[config.mk]
export PLATFORM = ihp-sg13g2
export DESIGN_NAME = ofdm_sample_buf_ctrl
export DESIGN_NICKNAME = d
export VERILOG_FILES = /design/src/rtl/ofdm_pkg.sv /design/src/rtl/ofdm_skid_buf.sv /design/src/rtl/ofdm_sample_buf_ctrl.sv
export SDC_FILE = /design/constraint.sdc
export NUM_CORES = 1
export LEC_CHECK = 0
export BUFFER_PORTS_ARGS = -buffer_cell sg13g2_buf_2
export CAP_MARGIN = 20
export CELL_PAD_IN_SITES_DETAIL_PLACEMENT = 1
export CELL_PAD_IN_SITES_GLOBAL_PLACEMENT = 1
export CORE_MARGIN = 20
export CORE_UTILIZATION = 46
export DETAILED_ROUTE_END_ITERATION = 8
export HOLD_SLACK_MARGIN = 0.12
export PLACE_DENSITY = 0.95
export SLEW_MARGIN = 30
export SYNTH_ARGS = -nofsm -noshare
export SYNTH_HDL_FRONTEND = slang
export SYNTH_SLANG_ARGS = --single-unit
[constraint.sdc]
create_clock -name clk -period 2.6 [get_ports clk]
set_input_delay 0.39 -clock clk [delete_from_list [all_inputs] [get_ports clk]]
set_output_delay 0.39 -clock clk [all_outputs]
set_load 0.1 [all_outputs]
[src/rtl/ofdm_pkg.sv]
// Shared defaults, FSM state codes and the bit-reverse helper for the OFDM sample buffer.
package ofdm_pkg;

  localparam int unsigned DEF_DATA_W    = 16;
  localparam int unsigned DEF_ADDR_W    = 10;
  localparam int unsigned DEF_FRAME_LEN = 1024;

  localparam logic [1:0] FILL  = 2'd0;
  localparam logic [1:0] DRAIN = 2'd1;
  localparam logic [1:0] FLUSH = 2'd2;

  // Reverse the low nbits of a; bits above nbits are zero.
  function automatic logic [31:0] bitrev(input logic [31:0] a, input int unsigned nbits);
    logic [31:0] r;
    r = '0;
    for (int unsigned i = 0; i < nbits && i < 32; i++) begin
      r[5'(i)] = a[5'(nbits - 1 - i)];
    end
    return r;
  endfunction

endpackage

[src/rtl/ofdm_skid_buf.sv]
// Two-entry valid/ready skid FIFO; head entry is registered and drives the outputs directly.
module ofdm_skid_buf #(
  parameter int unsigned WIDTH = 17
) (
  input  logic             clk,
  input  logic             reset,
  input  logic [WIDTH-1:0] in_data,
  input  logic             in_valid,
  output logic [WIDTH-1:0] out_data,
  output logic             out_valid,
  input  logic             out_ready,
  output logic [1:0]       count
);

  logic [WIDTH-1:0] head;
  logic [WIDTH-1:0] tail;
  logic             head_v;
  logic             tail_v;
  logic             pop;

  assign pop       = head_v && out_ready;
  assign out_data  = head;
  assign out_valid = head_v;
  assign count     = {tail_v, head_v & ~tail_v};

  // Writer guarantees a free slot, so a push never meets a full buffer without a pop.
  always_ff @(posedge clk) begin
    if (reset) begin
      head   <= '0;
      tail   <= '0;
      head_v <= 1'b0;
      tail_v <= 1'b0;
    end else begin
      case ({in_valid, pop})
        2'b10: begin
          if (!head_v) begin
            head   <= in_data;
            head_v <= 1'b1;
          end else begin
            tail   <= in_data;
            tail_v <= 1'b1;
          end
        end
        2'b01: begin
          head   <= tail;
          head_v <= tail_v;
          tail_v <= 1'b0;
        end
        2'b11: begin
          if (tail_v) begin
            head <= tail;
            tail <= in_data;
          end else begin
            head <= in_data;
          end
        end
        default: ;
      endcase
    end
  end

endmodule

[src/rtl/ofdm_sample_buf_ctrl.sv]
// Fills the symbol RAM from the upstream stream, then drains it in order to the FFT.
// Define BITREV_READ_EN to read the RAM in bit-reversed address order during drain.
module ofdm_sample_buf_ctrl
  import ofdm_pkg::*;
#(
  parameter int unsigned DATA_W    = DEF_DATA_W,
  parameter int unsigned ADDR_W    = DEF_ADDR_W,
  parameter int unsigned FRAME_LEN = DEF_FRAME_LEN
) (
  input  logic              clk,
  input  logic              reset,
  input  logic [DATA_W-1:0] s_data,
  input  logic              s_valid,
  output logic              s_ready,
  output logic [DATA_W-1:0] m_data,
  output logic              m_valid,
  input  logic              m_ready,
  output logic              m_last,
  output logic              ram_ce,
  output logic              ram_oce,
  output logic              ram_wre,
  output logic [ADDR_W-1:0] ram_ad,
  output logic [DATA_W-1:0] ram_din,
  input  logic [DATA_W-1:0] ram_dout,
  output logic              frame_done
);

  localparam logic [ADDR_W-1:0] LAST_AD = ADDR_W'(FRAME_LEN - 1);

  logic [1:0]        state;
  logic [1:0]        state_nxt;
  logic [ADDR_W-1:0] wr_cnt;
  logic [ADDR_W-1:0] wr_cnt_nxt;
  logic [ADDR_W-1:0] rd_cnt;
  logic [ADDR_W-1:0] rd_cnt_nxt;
  logic [ADDR_W-1:0] rd_ad;
  logic              rd_pend;
  logic              rd_last_pend;
  logic              wr_go;
  logic              rd_go;
  logic              pop;
  logic              rd_space;
  logic [2:0]        occ;
  logic [1:0]        skid_cnt;
  logic [DATA_W:0]   skid_out;
  logic              skid_valid;

`ifdef BITREV_READ_EN
  localparam int unsigned LOG2_LEN = $clog2(FRAME_LEN);
  assign rd_ad = ADDR_W'(bitrev(32'(rd_cnt), LOG2_LEN));
`else
  assign rd_ad = rd_cnt;
`endif

  assign pop = m_valid && m_ready;

  // Reads still in flight already own a skid slot.
  assign occ      = 3'(skid_cnt) + 3'(rd_pend);
  assign rd_space = (occ < 3'd2) || (pop && (occ == 3'd2));

  always_comb begin
    state_nxt  = state;
    wr_cnt_nxt = wr_cnt;
    rd_cnt_nxt = rd_cnt;
    s_ready    = 1'b0;
    wr_go      = 1'b0;
    rd_go      = 1'b0;
    case (state)
      FILL: begin
        s_ready = 1'b1;
        if (s_valid) begin
          wr_go      = 1'b1;
          wr_cnt_nxt = wr_cnt + 1'b1;
          if (wr_cnt == LAST_AD) begin
            state_nxt  = DRAIN;
            wr_cnt_nxt = '0;
          end
        end
      end
      DRAIN: begin
        if (rd_space) begin
          rd_go      = 1'b1;
          rd_cnt_nxt = rd_cnt + 1'b1;
          if (rd_cnt == LAST_AD) begin
            state_nxt = FLUSH;
          end
        end
      end
      FLUSH: begin
        if (pop && m_last) begin
          state_nxt  = FILL;
          rd_cnt_nxt = '0;
        end
      end
      default: state_nxt = FILL;
    endcase
    if (reset) begin
      s_ready = 1'b0;
      wr_go   = 1'b0;
      rd_go   = 1'b0;
    end
  end

  always_ff @(posedge clk) begin
    if (reset) begin
      state        <= FILL;
      wr_cnt       <= '0;
      rd_cnt       <= '0;
      rd_pend      <= 1'b0;
      rd_last_pend <= 1'b0;
    end else begin
      state        <= state_nxt;
      wr_cnt       <= wr_cnt_nxt;
      rd_cnt       <= rd_cnt_nxt;
      rd_pend      <= rd_go;
      rd_last_pend <= rd_go && (rd_cnt == LAST_AD);
    end
  end

  // RAM pins follow the same-cycle handshake; idle cycles park the bus at zero.
  assign ram_oce = 1'b1;
  assign ram_ce  = wr_go || rd_go;
  assign ram_wre = wr_go;
  assign ram_ad  = wr_go ? wr_cnt : (rd_go ? rd_ad : '0);
  assign ram_din = wr_go ? s_data : '0;

  ofdm_skid_buf #(
    .WIDTH (DATA_W + 1)
  ) u_skid (
    .clk       (clk),
    .reset     (reset),
    .in_data   ({rd_last_pend, ram_dout}),
    .in_valid  (rd_pend),
    .out_data  (skid_out),
    .out_valid (skid_valid),
    .out_ready (m_ready),
    .count     (skid_cnt)
  );

  assign m_data     = skid_out[DATA_W-1:0];
  assign m_valid    = skid_valid;
  assign m_last     = skid_valid && skid_out[DATA_W];
  assign frame_done = pop && m_last;

endmodule

---- Word-level counts from Yosys, hierarchy flattened ----
Index checks and enable logic that the tools add are counted.
word-level totals
  register bits after elaboration ......... 60
  input port bits ......................... 36
  output and inout port bits .............. 49
  logic and storage cells ................. 79
operators by class
  $add $sub $neg .......................... 3
  magnitude comparators ................... 1
  equal/unequal tests ..................... 16
  mux-type cells .......................... 30
  bitwise logic cells ..................... 2
  reduce and logical (&&, ||, !) cells .... 18
operators with widths
  kind                                                                           count
  17-bit two-way mux                                                             4
  17-bit case mux with 3 select lines                                            1
  10-bit two-way mux                                                             5
  17-bit case mux with 2 select lines                                            1
  10-bit by 1-bit adder with 10-bit output (second input constant)               2
  10-bit == test (second input constant)                                         2
  10-bit case mux with 2 select lines                                            1
  16-bit two-way mux                                                             1
  2-bit inequality test (second input constant)                                  6
  2-bit two-way mux                                                              5
  1-bit two-way mux                                                              9
  2-bit == test (second input constant)                                          3
  2-bit case mux with 3 select lines                                             1
  2-bit AND reduction                                                            3
  3-bit AND reduction                                                            2
  2-bit nonzero test                                                             3
  1-bit logical AND                                                              5
  5-bit AND reduction                                                            1
  2-bit by 1-bit == test with 1-bit output (second input constant)               2
  2-bit by 1-bit inequality test with 1-bit output (second input constant)       2
  1-bit case mux with 2 select lines                                             2
  2-bit by 1-bit adder with 3-bit output                                         1
  3-bit by 2-bit == test with 1-bit output (second input constant)               1
  3-bit by 2-bit less-than comparator with 1-bit output (second input constant)  1
  5 further kinds                                                                6

---- Logic depth before layout (Yosys ltp) ----
Gate-level depths: netlist of run 1.
  depth in word-level cells ............... 11
  gate-level depth with buffers ........... 7
  depth with buffers taken out ............ 5

---- Hierarchy ----
A second synthesis of run 1 with hierarchy kept.
unflattened totals
  cells, all modules ...................... 392
  area, all modules ....................... 6057.9 µm²
by module, submodules not included
  module                times used  cells each  area each (µm²)  sequential area each (µm²)
  ofdm_skid_buf         1           203         3316.7           1763.6
  ofdm_sample_buf_ctrl  1           189         2741.2           1175.7

---- Worst setup path after synthesis of run 1 ----
OpenSTA, ideal clock, no wires.
  path type ............................... register to output
  start ................................... register u_skid.head_v, in the netlist u_skid.out_valid
  end ..................................... output ram_ad[1]
  arrival time ............................ 1.868 ns
  required time ........................... 2.210 ns
  setup slack ............................. 0.342 ns
  cell stages (with the launch flop) ...... 7
  path buffers ............................ 2
  cell sequence ........................... dfrbpq_1 -> nand2b_1 -> a221oi_1 -> buf_4 -> nand2_2 -> buf_4 -> o21ai_1
between the ends
  word-level cells in the longest chain between the ends .. 10
  elaborated cells between the ends (all ways) .. 12
  those cells by class .................... 1 x add/sub; 1 x order compare; 1 x eq/ne; 5 x mux; 1 x bitwise; 3 x reduce/logical
RTL lines
  element                                                                         line                         RTL
  from (decl)                                                                     ofdm_skid_buf.sv:17          logic head_v;
  from (signal assigned)                                                          ofdm_skid_buf.sv:46          head_v <= tail_v;
  branches (longest 4 deep; another with 2-bit by 1-bit adder with 3-bit output)  n/a
  1-bit logical OR (*)                                                            ofdm_sample_buf_ctrl.sv:59   assign rd_space = (occ < 3'd2) || (pop && (occ == 3'd2));
  1-bit two-way mux (*)                                                           ofdm_sample_buf_ctrl.sv:81   if (rd_space) begin
  1-bit two-way mux (*)                                                           ofdm_sample_buf_ctrl.sv:68   case (state)
  1-bit two-way mux (*)                                                           ofdm_sample_buf_ctrl.sv:97   if (reset) begin
  10-bit two-way mux (*) (2 in series)                                            ofdm_sample_buf_ctrl.sv:124  assign ram_ad = wr_go ? wr_cnt : (rd_go ? rd_ad : '0);
  to (decl)                                                                       ofdm_sample_buf_ctrl.sv:22   output logic [ADDR_W-1:0] ram_ad,
Mark *: on every way between the ends.

---- Worst setup path after layout of run 1 ----
  start ................................... register rd_pend
  end ..................................... output ram_ad[6]
between the ends
  word-level cells in the longest chain between the ends .. 9
  elaborated cells between the ends (all ways) .. 10
  those cells by class .................... 1 x add/sub; 1 x order compare; 1 x eq/ne; 5 x mux; 2 x reduce/logical
RTL lines
  element                                                                                        line                         RTL
  from (decl)                                                                                    ofdm_sample_buf_ctrl.sv:37   logic rd_pend;
  from (signal assigned)                                                                         ofdm_sample_buf_ctrl.sv:115  rd_pend <= rd_go;
  2-bit by 1-bit adder with 3-bit output (*)                                                     ofdm_sample_buf_ctrl.sv:58   assign occ = 3'(skid_cnt) + 3'(rd_pend);
  branches (longest 2 deep; another with 3-bit by 2-bit less-than comparator with 1-bit output)  n/a
  1-bit logical OR (*)                                                                           ofdm_sample_buf_ctrl.sv:59
  1-bit two-way mux (*)                                                                          ofdm_sample_buf_ctrl.sv:81
  1-bit two-way mux (*)                                                                          ofdm_sample_buf_ctrl.sv:68
  1-bit two-way mux (*)                                                                          ofdm_sample_buf_ctrl.sv:97
  10-bit two-way mux (*) (2 in series)                                                           ofdm_sample_buf_ctrl.sv:124
Marks and branches as above.

==> results of run 1 <==
[cell families after synthesis]
kind of cell           count (synthesis)  share of synthesized area (%)
other                                  1                          0.115
buffers and inverters                 80                           9.02
XOR/XNOR                               6                           1.38
multiplexers                           3                          0.864
flip-flops                            60                           46.7
AO/OA/AOI/OAI                         70                           10.6
AND/OR/NAND/NOR                      216                           31.4
[placed cells by master (no fill, tap or decap), types with 22 or more instances in the layout]
master / netlist / layout
buf_1: 34 / 33
a21oi_1: 43 / 43
inv_1: 34 / 38
dfrbpq_1: 60 / 60
and3_1: 22 / 22
nor3_1: 36 / 36
nand2_1: 49 / 49
buf_2: 8 / 83
nor2_1: 33 / 33
tiehi: 1 / 61
[worst max-delay path: cells and delay by family, from the launching register on]
family                 cells  cell delay [ns]
AO/OA/AOI/OAI              3             0.56
buffers and inverters      2             0.42
flip-flops                 1             0.23
AND/OR/NAND/NOR            1             0.16
[worst max-delay path by stage]
stage | depth (start not counted) | slack, ns | end
floorplan | 6 | 0.34 | ram_ad[1]
global placement | 7 | 0.81 | ram_ad[0]
detailed placement | 7 | 0.72 | ram_ad[6]
CTS | 6 | 0.48 | ram_ad[6]
global route | 6 | 0.35 | ram_ad[6]
finish | 6 | 0.50 | ram_ad[6]
[through the flow]
step	hold slack, ns	cells	util (%)	worst slack [ns]
floorplan	0.273	496	-	0.342
global placement	0.282	567	55.6	0.810
detailed placement	0.290	567	55.6	0.723
CTS	0.223	588	58.7	0.477
global route	0.219	588	58.7	0.351
finish	0.243	588	58.7	0.501
[registers in the layout, indices dropped and copies added (netlist names)]
signal            flops
u_skid.out_data      17
u_skid.tail          17
rd_ad                10
wr_cnt               10
state                 2
rd_last_pend          1
rd_pend               1
u_skid.out_valid      1
u_skid.tail_v         1
[report_power, final]
group	switching (W)	internal (W)	total (W)
clock	0.000265	0.000467	0.000732
combinational	0.0000954	0.0000328	0.000128
sequential	0.00000458	0.00125	0.00126
[layout make-up]
| type | count | area, um2 |
|---|---|---|
| fill | 965 | 5460 |
| sequential | 60 | 2940 |
| multi-input combinational | 295 | 2780 |
| timing repair buffer | 116 | 992 |
| tie | 61 | 443 |
| clock buffer | 17 | 392 |
| inverter | 35 | 196 |
| clock inverter | 4 | 21.8 |
[metal layers]
metal   routed length, um  up-vias
Metal5                  0        -
Metal4                213        0
Metal3               5630       38
Metal2               8420     1489
Metal1                  -     1733
==> summary.md, run 1 <==
| Metric | Value |
|---|---|
| DRC | 0 |
| Final Hold Vio Count | 0 |
| Iteration-0 DRC Markers | 215 |
| Gr busiest metal | Metal2 |
| Slew Limit Fails | 0 |
| Fmax | 477 MHz |
| Slowest stage delay, CP | 0.27 ns |
| Reg2reg start | u_skid.out_valid |
| Wire per inst | 24.3 um |
| Metal4 Usage GRT | 0% |
| Min-Delay Path Depth | 3 |
| Hold Crit Start | ram_dout[10] |
| MaxCap Viol Count | 0 |
| Hold-fix buffers at CTS | 0 |
| TNS Setup | 0 ns |
| Worst Skew | 0.00524 ns |
| Via Count | 3260 |
| Clock Path Buffers | 2 |
| Final min period | 2.10 ns |
| Gr ovfl total | 0 |
| Die height | 157 um |
| Yosys top cell area share | 46.7% |
| Seq/Total Area, Yosys | 46.7% |
| Yosys reg bits | 60 |
| Die W | 157 um |
| Worst hold path class | in -> reg |
| Initial antenna violation count | 0 |
| Setup Fix Bufs, Post-CTS | 0 |
| Inserted Clock Buffers | 17 |
| Critical-path top delay cell | a221oi_1 |
| Drt via density | 5.54 |
| Global-route Metal3 utilization | 11.3% |
| VDD IR-drop max | 0.00277 V |
| Slew margin rel. | 87.4% |
| Slew @ Worst Pin | 0.317 ns |
| CP Capture Type | primary output |
| Tap Count | 0 |
| Critical path cell sequence | a21o_1 > a221oi_1 > nand2_2 > buf_1 > o21ai_1 > buf_2 |
| Kind of critical path | reg -> out |
| Cells after synthesis | 436 |
| Crit. Startpoint | rd_pend |
| Synth-to-Final Area Change | 23.3% |
| Core area | 13200 um2 |
| Root buf cell | buf_4 |
| Crit path required time | 2.21 ns |
| Post-cts sizing count | 0 |
| Commonest cells post-synth | dfrbpq_1, nand2_1, a21oi_1 |
| RSZ-0062 raised after global routing | false |
| Initial Utilization | 47.6% |
| Worst-path fanout max | 8 |
| R2r setup slk | 1.14 ns |
| LEAKAGE | 308 nW |
| DP HPWL | 11.6 mm |
| Synth area leader | dfrbpq_1 |
| Distinct cells, synth | 35 |
| Ys flop type | dfrbpq_1 |
| Synthesized area per cell | 14.4 um2 |
| CTS tree | done |
| Antenna Nets Post-Route | 0 |
| P per Cell Area | 273 nW/um2 |
| Failing checks | max-fanout violations |
| Status | finished with violations |
| CTS sink count | 60 |
| IO Port Bufs | 83 |
| Crit path DAT | 1.71 ns |
| Die area | 24700 um2 |
| GRT Total Usage | 8.21% |
| Yosys synthesis warning count | 1 |
| Total Power | 0.00212 W |
| Setup violators final | 0 |
| Sink of the worst hold path | u_skid.tail[10] |
| Number of global-route vias before repair | 3436 |
| Final net count | 622 |
| Critical path startpoint category | flop |
| Clock latency on the worst-skew pair | 0.33 ns |
| Reg2reg end | u_skid.out_data[13] |
| Worst R2R Path Depth | 8 |
| Share of cells above drive strength 1 | 18.2% |
| Synthesized cell area | 6300 um2 |
| Placed Area | 7350 um2 |
| Largest net degree at the start of global routing | 17 |
| Period utilization | 80.7% |
| GRT Metal2 Usage | 22.9% |
| Max-fanout violation count | 1 |
| Drt pass-1 iters | 4 |
| First-pass GRT wire length | 22.5 mm |
| Io pins | 85 |
| WL final | 14.3 mm |
| Row count | 30 |
| Clk pin slew, worst setup/hold paths | 0.03 ns |
| # diodes | 0 |
| Final Wtd Congestion | 0.604 |
| Synth area leaders | dfrbpq_1, a21oi_1, nand2_1 |
| Final instance area | 7770 um2 |
| Top-count cell post-synth | dfrbpq_1 |
| Htree depth | 4 |
Power figures use the tool's default switching activity.
==> inputs of run 2 (changes only) <==
--- a/config.mk
+++ b/config.mk
@@ -5,15 +5,16 @@
 export SDC_FILE = /design/constraint.sdc
 export NUM_CORES = 1
 export LEC_CHECK = 0
+export ABC_AREA = 1
 export BUFFER_PORTS_ARGS = -buffer_cell sg13g2_buf_2
 export CAP_MARGIN = 20
 export CELL_PAD_IN_SITES_DETAIL_PLACEMENT = 1
 export CELL_PAD_IN_SITES_GLOBAL_PLACEMENT = 1
 export CORE_MARGIN = 20
-export CORE_UTILIZATION = 46
+export CORE_UTILIZATION = 41
 export DETAILED_ROUTE_END_ITERATION = 8
 export HOLD_SLACK_MARGIN = 0.12
-export PLACE_DENSITY = 0.95
+export PLACE_DENSITY = 0.9
 export SLEW_MARGIN = 30
 export SYNTH_ARGS = -nofsm -noshare
 export SYNTH_HDL_FRONTEND = slang
==> constraint.sdc (replaced) <==
create_clock -name clk -period 2 [get_ports clk]
set_input_delay 0.3 -clock clk [delete_from_list [all_inputs] [get_ports clk]]
set_output_delay 0.3 -clock clk [all_outputs]
set_load 0.1 [all_outputs]
==> run 2 against run 1 <==
Effect of this change:
- the flow still finishes with violations (max-fanout violations)
- wire length fell by 8.5%
- setup slack got worse by 0.38 ns
- power rose by 30%
- sequential cell count did not move
- global-route usage fell by 0.80 points
- via count fell by 9.3%
- clock-buffer cell count did not move
- critical path type unchanged
- synthesized cell count fell by 8.9%
- area after synthesis fell by 10%
- design area fell by 6.5%
- die area rose by 0.45%
==> summary.md, run 2 <==
| Metric | Value |
|---|---|
| Status | finished with violations (unchanged) |
| Failing checks | max-fanout violations (unchanged) |
| TNS Setup | 0 ns (unchanged) |
| IO Port Bufs | 83 (unchanged) |
| Slew Limit Fails | 0 (unchanged) |
| Net Sw Power | 0.000471 W (was 0.000365 W) |
| Layout Cells excl Fill | 551 (was 588) |
| MaxCap Viol Count | 0 (unchanged) |
| Die area | 24800 um2 (was 24700 um2) |
| Slowest stage delay, CP | 0.22 ns (was 0.27 ns) |
| Via Count | 2956 (was 3260) |
| Largest net degree at the start of global routing | 17 (unchanged) |
| Top-count cell post-synth | a21oi_1 (was dfrbpq_1) |
| Clock Path Buffers | 2 (unchanged) |
| CP most frequent cell | nand2_2 |
| Final net count | 585 (was 622) |
| Synthesized cell area | 5650 um2 (was 6300 um2) |
| Fmax | 533 MHz |
| Crit path DAT | 1.58 ns (was 1.71 ns) |
| Sink of the worst hold path | u_skid.out_data[8] (was u_skid.tail[10]) |
| Synth area leaders | dfrbpq_1, a21oi_1, o21ai_1 (was dfrbpq_1, a21oi_1, nand2_1) |
| Worst hold path class | in -> reg (unchanged) |
| LEAKAGE | 347 nW (was 308 nW) |
| Wire per inst | 23.7 um (was 24.3 um) |
| Clk pin slew, worst setup/hold paths | 0.03 ns (about the same) |
| Critical path cell sequence | nand2_2 > nor2_1 > inv_1 > a21oi_2 > nand2_2 > nor2_2 > buf_1 > nand2_1 > o21ai_1 > buf_4 (was a21o_1 > a221oi_1 > nand2_2 > buf_1 > o21ai_1 > buf_2) |
| Setup violators final | 0 (unchanged) |
| Sequential Power Share | 59.1% (was 59.4%) |
| Slew @ Worst Pin | 0.389 ns (was 0.317 ns) |
| Initial Utilization | 42.5% (was 47.6%) |
| Yosys reg bits | 60 (unchanged) |
| Iteration-0 DRC Markers | 145 (was 215) |
| Worst R2R Path Depth | 6 (was 8) |
| Distinct cells, synth | 20 (was 35) |
| Htree depth | 4 (unchanged) |
| Tap Count | 0 (unchanged) |
| Final min period | 1.88 ns |
| Period utilization | 93.8% |
| P per Cell Area | 379 nW/um2 (was 273 nW/um2) |
| Min-Delay Path Depth | 3 (unchanged) |
| Root buf cell | buf_4 (unchanged) |
| CTS tree | done (unchanged) |
| Crit. Startpoint | u_skid.out_valid (was rd_pend) |
| DRC | 0 (unchanged) |
| Final Wtd Congestion | 0.572 (was 0.604) |
| VDD IR-drop max | 0.00578 V (was 0.00277 V) |
| Synth-to-Final Area Change | 28.6% (was 23.3%) |
| Final Hold Vio Count | 0 (unchanged) |
| Placed Area | 6800 um2 (was 7350 um2) |
| Slew margin rel. | 84.5% (was 87.4%) |
| Seq/Total Area, Yosys | 52.1% (was 46.7%) |
| Inst Count DP | 530 (was 567) |
| Row count | 30 (unchanged) |
| Yosys top cell area share | 52.1% (was 46.7%) |
| Yosys synthesis warning count | 1 (unchanged) |
| Inserted Clock Buffers | 17 (unchanged) |
| Hold Crit Start | ram_dout[8] (was ram_dout[10]) |
| Sw Ratio | 17.1% (was 17.2%) |
| Kind of critical path | reg -> out (unchanged) |
| Die height | 157 um (about the same) |
| DP HPWL | 10.6 mm (was 11.6 mm) |
| Total Power | 0.00275 W (was 0.00212 W) |
| Drt pass-1 iters | 4 (unchanged) |
| First-pass GRT wire length | 20.4 mm (was 22.5 mm) |
| Reg2reg end | state[1] (was u_skid.out_data[13]) |
| Final instance area | 7260 um2 (was 7770 um2) |
| Gr ovfl total | 0 (unchanged) |
| Setup Fix Bufs, Post-CTS | 0 (unchanged) |
| Critical path startpoint category | flop (unchanged) |
| Clk pwr share | 34.8% (was 34.5%) |
| WL final | 13.1 mm (was 14.3 mm) |
| Share of cells above drive strength 1 | 21.1% (was 18.2%) |
| Commonest non-fill, non-tap cell in the layout | buf_2 (unchanged) |
| Synthesized area per cell | 14.2 um2 (was 14.4 um2) |
| Clock latency on the worst-skew pair | 0.34 ns (was 0.33 ns) |
| Reg2reg start | rd_ad[0] (was u_skid.out_valid) |
| Most frequent cells in the layout | buf_2, a21oi_1, tiehi (was buf_2, tiehi, dfrbpq_1) |
| CP Capture Type | primary output (unchanged) |
| Synth area leader | dfrbpq_1 (unchanged) |
| CTS sink count | 60 (unchanged) |
| Internal | 0.00228 W (was 0.00175 W) |
| # diodes | 0 (unchanged) |
| Number of global-route vias before repair | 3078 (was 3436) |
| Post-cts sizing count | 0 (unchanged) |
| Die W | 157 um (about the same) |
| Hold-fix buffers at CTS | 0 (unchanged) |
| Commonest cells post-synth | a21oi_1, dfrbpq_1, inv_1 (was dfrbpq_1, nand2_1, a21oi_1) |
| Critical-path top delay cell | dfrbpq_2 (was a221oi_1) |
| Delay-heaviest family, CP | simple AND/OR/NAND/NOR gates (was compound AO/OA/AOI/OAI gates) |
| R2r setup slk | 0.60 ns (was 1.14 ns) |
| Hold Slack | 0.179 ns (was 0.243 ns) |
| Core area | 13300 um2 (was 13200 um2) |
| WP buf/inv | 3 (was 2) |
| Antenna Nets Post-Route | 0 (unchanged) |
| Io pins | 85 (unchanged) |
| Drt via density | 5.36 (was 5.54) |
| Worst Skew | 0.00638 ns (was 0.00524 ns) |
| Worst-path fanout max | 7 (was 8) |
| Ys flop type | dfrbpq_1 (unchanged) |
| Crit path required time | 1.70 ns (was 2.21 ns) |
| GRT Total Usage | 7.41% (was 8.21%) |
| Layout fillers | 980 (was 965) |
| Initial antenna violation count | 0 (unchanged) |
| Logic pwr share | 6.0% (about the same) |
| Max-fanout violation count | 1 (unchanged) |
| Cells after synthesis | 397 (was 436) |
-- run 2: cell types whose count changed in the layout (fill, tap and decap cells not counted), moves of 17 or more --
cell / change
o21ai_1: +34
a21oi_1: +30
nand2_1: -26
and3_1: -20
and2_1: -19
inv_1: +17
nor3_1: -17
-- run 2: cell type report --
type / count / area (um2) / share of cell area (%)
Sequential cell: 60 / 2940 / 40.5
Multi-Input combinational cell: 244 / 2150 / 29.6
Timing Repair Buffer: 112 / 1020 / 14.0
Tie cell: 61 / 443 / 6.10
Clock buffer: 17 / 392 / 5.40
Inverter: 53 / 296 / 4.07
Clock inverter: 4 / 21.8 / 0.300
-- run 2: metal layers --
layer | share of wire [%] | vias to the layer above | global-route usage, % | wire length, um
Metal1 | - | 1578 | - | -
Metal2 | 59 | 1331 | 20.7 | 7760
Metal3 | 39 | 47 | 10.2 | 5030
Metal4 | 2.0 | 0 | 0 | 266
Metal5 | 0 | - | 0 | 0
-- run 2: power by group through the flow --
stage,clock network [W],logic [W],registers (W)
global route,0.00103,0.000178,0.00163
CTS,0.000976,0.000162,0.00163
detailed placement,0,0.000162,0.00164
global placement,0,0.000158,0.00164
finish,0.000959,0.000166,0.00163
floorplan,0,0.000113,0.00164
-- run 2: worst max path at each step --
stage	to	slack, ns	cells past startpoint
floorplan	ram_ad[5]	-0.01	5
global placement	ram_ad[3]	0.35	11
detailed placement	ram_ad[2]	0.29	11
CTS	ram_ad[2]	0.08	10
global route	ram_ad[2]	-0.02	10
finish	ram_ad[2]	0.12	10
-- run 2: per-stage QoR --
step	setup WS [ns]	util, %
6_report	0.124	54.7
5_1_grt	-0.0152	54.7
4_1_cts	0.0782	54.3
3_5_place_dp	0.286	51.2
3_3_place_gp	0.349	51.2
2_1_floorplan	-0.0108	-
-- run 2: kinds of logic (layout without fill, tap and decap cells) --
family | Yosys count | count (layout) | share of synthesized area [%]
AOI/OAI and AO/OA | 125 | 125 | 20.1
buffers and inverters | 92 | 186 | 10.2
DFF | 60 | 60 | 52.1
other | 1 | 61 | 0.129
and+or+nand+nor | 119 | 119 | 17.5
-- run 2: worst reg2reg max path, stage by stage (launching register included) --
cell and delay [ns]:
dfrbpq_1 0.23, nand3_1 0.21, nor3_2 0.16, nand4_1 0.26, nor3_1 0.16, nand4_1 0.15, a21oi_1 0.11
==> inputs of run 3 (changes only) <==
--- a/config.mk
+++ b/config.mk
@@ -14,7 +14,8 @@
 export CORE_UTILIZATION = 41
 export DETAILED_ROUTE_END_ITERATION = 8
 export HOLD_SLACK_MARGIN = 0.12
-export PLACE_DENSITY = 0.9
+export PLACE_DENSITY = 0.8
+export REMOVE_ABC_BUFFERS = 1
 export SLEW_MARGIN = 30
 export SYNTH_ARGS = -nofsm -noshare
 export SYNTH_HDL_FRONTEND = slang
==> run 3 against run 2 <==
Effect of this change:
- the run still ends with max-fanout violations unresolved
- register-to-register slack got worse by 0.05 ns
- clock skew grew 0.0034 ns
- worst hold slack improved by 0.0055 ns
- die area unchanged
- largest cell class unchanged
- combinational power grew 13%
- first-iteration DRC count grew 1.4%
- clock power about the same
- setup slack improved by 0.033 ns
- sequential share of layout area shrank 2.0 points
- global-route usage up 0.065 points
- critical path depth is 3 lower
- cell count up 0.73%
==> summary.md, run 3 (same netlist as run 2, synthesis figures left out) <==
| Metric | Value |
|---|---|
| Max-fanout violation count | 1 (unchanged) |
| Wire per inst | 24.0 um (was 23.7 um) |
| Initial Utilization | 42.5% (unchanged) |
| P per Cell Area | 363 nW/um2 (was 379 nW/um2) |
| Fmax | 543 MHz (was 533 MHz) |
| Final Wtd Congestion | 0.514 (was 0.572) |
| Core area | 13300 um2 (unchanged) |
| Sequential Power Share | 58.7% (was 59.1%) |
| First-pass GRT wire length | 20.6 mm (was 20.4 mm) |
| CTS tree | done (unchanged) |
| Clk pin slew, worst setup/hold paths | 0.03 ns (about the same) |
| Failing checks | max-fanout violations (unchanged) |
| RSZ-0062 raised after global routing | false |
| Setup Fix Bufs, Post-CTS | 0 (unchanged) |
| Crit path DAT | 1.54 ns (was 1.58 ns) |
| Via Count | 2955 (was 2956) |
| CP Capture Type | primary output (unchanged) |
| Share of cells above drive strength 1 | 20.7% (was 21.1%) |
| Status | finished with violations (unchanged) |
| Kind of critical path | in -> out (was reg -> out) |
| Die W | 157 um (unchanged) |
| Die area | 24800 um2 (unchanged) |
| Crit path required time | 1.70 ns (about the same) |
| Clock Path Buffers | 2 (unchanged) |
| Iteration-0 DRC Markers | 147 (was 145) |
| TNS Setup | 0 ns (unchanged) |
| Gr ovfl total | 0 (unchanged) |
| Net Sw Power | 0.000472 W (was 0.000471 W) |
| Most frequent cells in the layout | a21oi_1, buf_2, tiehi (was buf_2, a21oi_1, tiehi) |
| Total Power | 0.00277 W (was 0.00275 W) |
| Sw Ratio | 17.0% (was 17.1%) |
| Htree depth | 4 (unchanged) |
| Initial antenna violation count | 0 (unchanged) |
| IO Port Bufs | 83 (unchanged) |
| Tap Count | 0 (unchanged) |
| Logic pwr share | 6.8% (was 6.0%) |
| DRC | 0 (unchanged) |
| CTS sink count | 60 (unchanged) |
| Final min period | 1.84 ns (was 1.88 ns) |
| Io pins | 85 (unchanged) |
| Worst-path fanout max | 8 (was 7) |
| Clock latency on the worst-skew pair | 0.33 ns (was 0.34 ns) |
| Slew Limit Fails | 0 (unchanged) |
| Synth-to-Final Area Change | 35.3% (was 28.6%) |
| Commonest non-fill, non-tap cell in the layout | a21oi_1 (was buf_2) |
| Final net count | 589 (was 585) |
| Largest net degree at the start of global routing | 17 (unchanged) |
| Hold Slack | 0.184 ns (was 0.179 ns) |
| GRT Total Usage | 7.48% (was 7.41%) |
| DP HPWL | 10.9 mm (was 10.6 mm) |
| Drt via density | 5.32 (was 5.36) |
| Die height | 157 um (unchanged) |
| Inserted Clock Buffers | 17 (unchanged) |
| Row count | 30 (unchanged) |
| Setup violators final | 0 (unchanged) |
| VDD IR-drop max | 0.00576 V (was 0.00578 V) |
| Clk pwr share | 34.5% (was 34.8%) |
| Worst hold path class | in -> reg (unchanged) |
| Worst Skew | 0.00979 ns (was 0.00638 ns) |
| Root buf cell | buf_4 (unchanged) |
| MaxCap Viol Count | 0 (unchanged) |
| Period utilization | 92.2% (was 93.8%) |
| Internal | 0.00230 W (was 0.00228 W) |
| WL final | 13.3 mm (was 13.1 mm) |
| Drt pass-1 iters | 4 (unchanged) |
| Final Hold Vio Count | 0 (unchanged) |
| Slew margin rel. | 82.4% (was 84.5%) |
| LEAKAGE | 341 nW (was 347 nW) |
| Slew @ Worst Pin | 0.440 ns (was 0.389 ns) |
| Critical path startpoint category | input port (was flop) |
| # diodes | 0 (unchanged) |
| Antenna Nets Post-Route | 0 (unchanged) |
| Number of global-route vias before repair | 3133 (was 3078) |
-- run 3: cell types whose count changed in the layout (fill, tap and decap cells not counted), sizes merged --
cell         previous run  this run
dlygate4sd3             0         1
buf                   129       132
-- run 3: power by group through the flow --
stage	logic (W)	registers, W	clock network, W
2_1_floorplan	0.000103	0.00164	0
3_3_place_gp	0.000180	0.00164	0
3_5_place_dp	0.000184	0.00164	0
4_1_cts	0.000186	0.00163	0.000976
5_1_grt	0.000202	0.00163	0.00103
6_report	0.000188	0.00163	0.000956
-- run 3: through the flow --
stage               setup slack, ns  cell area, um2  std cells  util (%)
finish                        0.157            7640        555      57.5
global route                 0.0243            7640        555      57.5
CTS                          0.0371            7610        555      57.3
detailed placement            0.193            7170        533      54.0
global placement              0.328            7170        533      54.0
floorplan                    -0.825            5800        418         -
-- run 3: final timing paths --
path,cells after the start,slack (ns),startpoint,end
max,7,0.16,reset,ram_din[1]
min,3,0.18,ram_dout[8],u_skid.out_data[8]
max reg2reg,7,0.55,rd_ad[0],state[0]
min reg2reg,2,0.29,u_skid.tail[11],u_skid.tail[11]
-- run 3: cell type report --
| cell class | count | area (um2) |
|---|---|---|
| Fill cell | 949 | 5640 |
| Sequential cell | 60 | 2940 |
| Multi-Input combinational cell | 244 | 2150 |
| Timing Repair Buffer | 116 | 1400 |
| Tie cell | 61 | 443 |
| Clock buffer | 17 | 392 |
| Inverter | 53 | 290 |
| Clock inverter | 4 | 21.8 |
-- run 3: timing repair --
action | 4_1_cts | 5_1_grt
hold endpoints to repair | 1 | 0
setup endpoints to repair | 7 | 25
hold buffers | 1 | 0
resized for setup | 2 | 8
pin swaps | 0 | 1
cloned | 0 | 0
-- run 3: worst max-delay path, cell delays in order --
cell           delay, ns
dlygate4sd3_1       0.37
buf_2               0.10
nor2_1              0.13
inv_1               0.13
buf_1               0.17
nor2b_1             0.19
buf_16              0.14
-- run 3: layer usage --
| metal | up-vias | global-route usage (%) | wire length [um] |
|---|---|---|---|
| Metal3 | 49 | 10.3 | 5010 |
| Metal2 | 1325 | 20.9 | 8050 |
| Metal5 | - | 0 | 5 |
| Metal4 | 2 | 0 | 275 |
| Metal1 | 1579 | - | - |
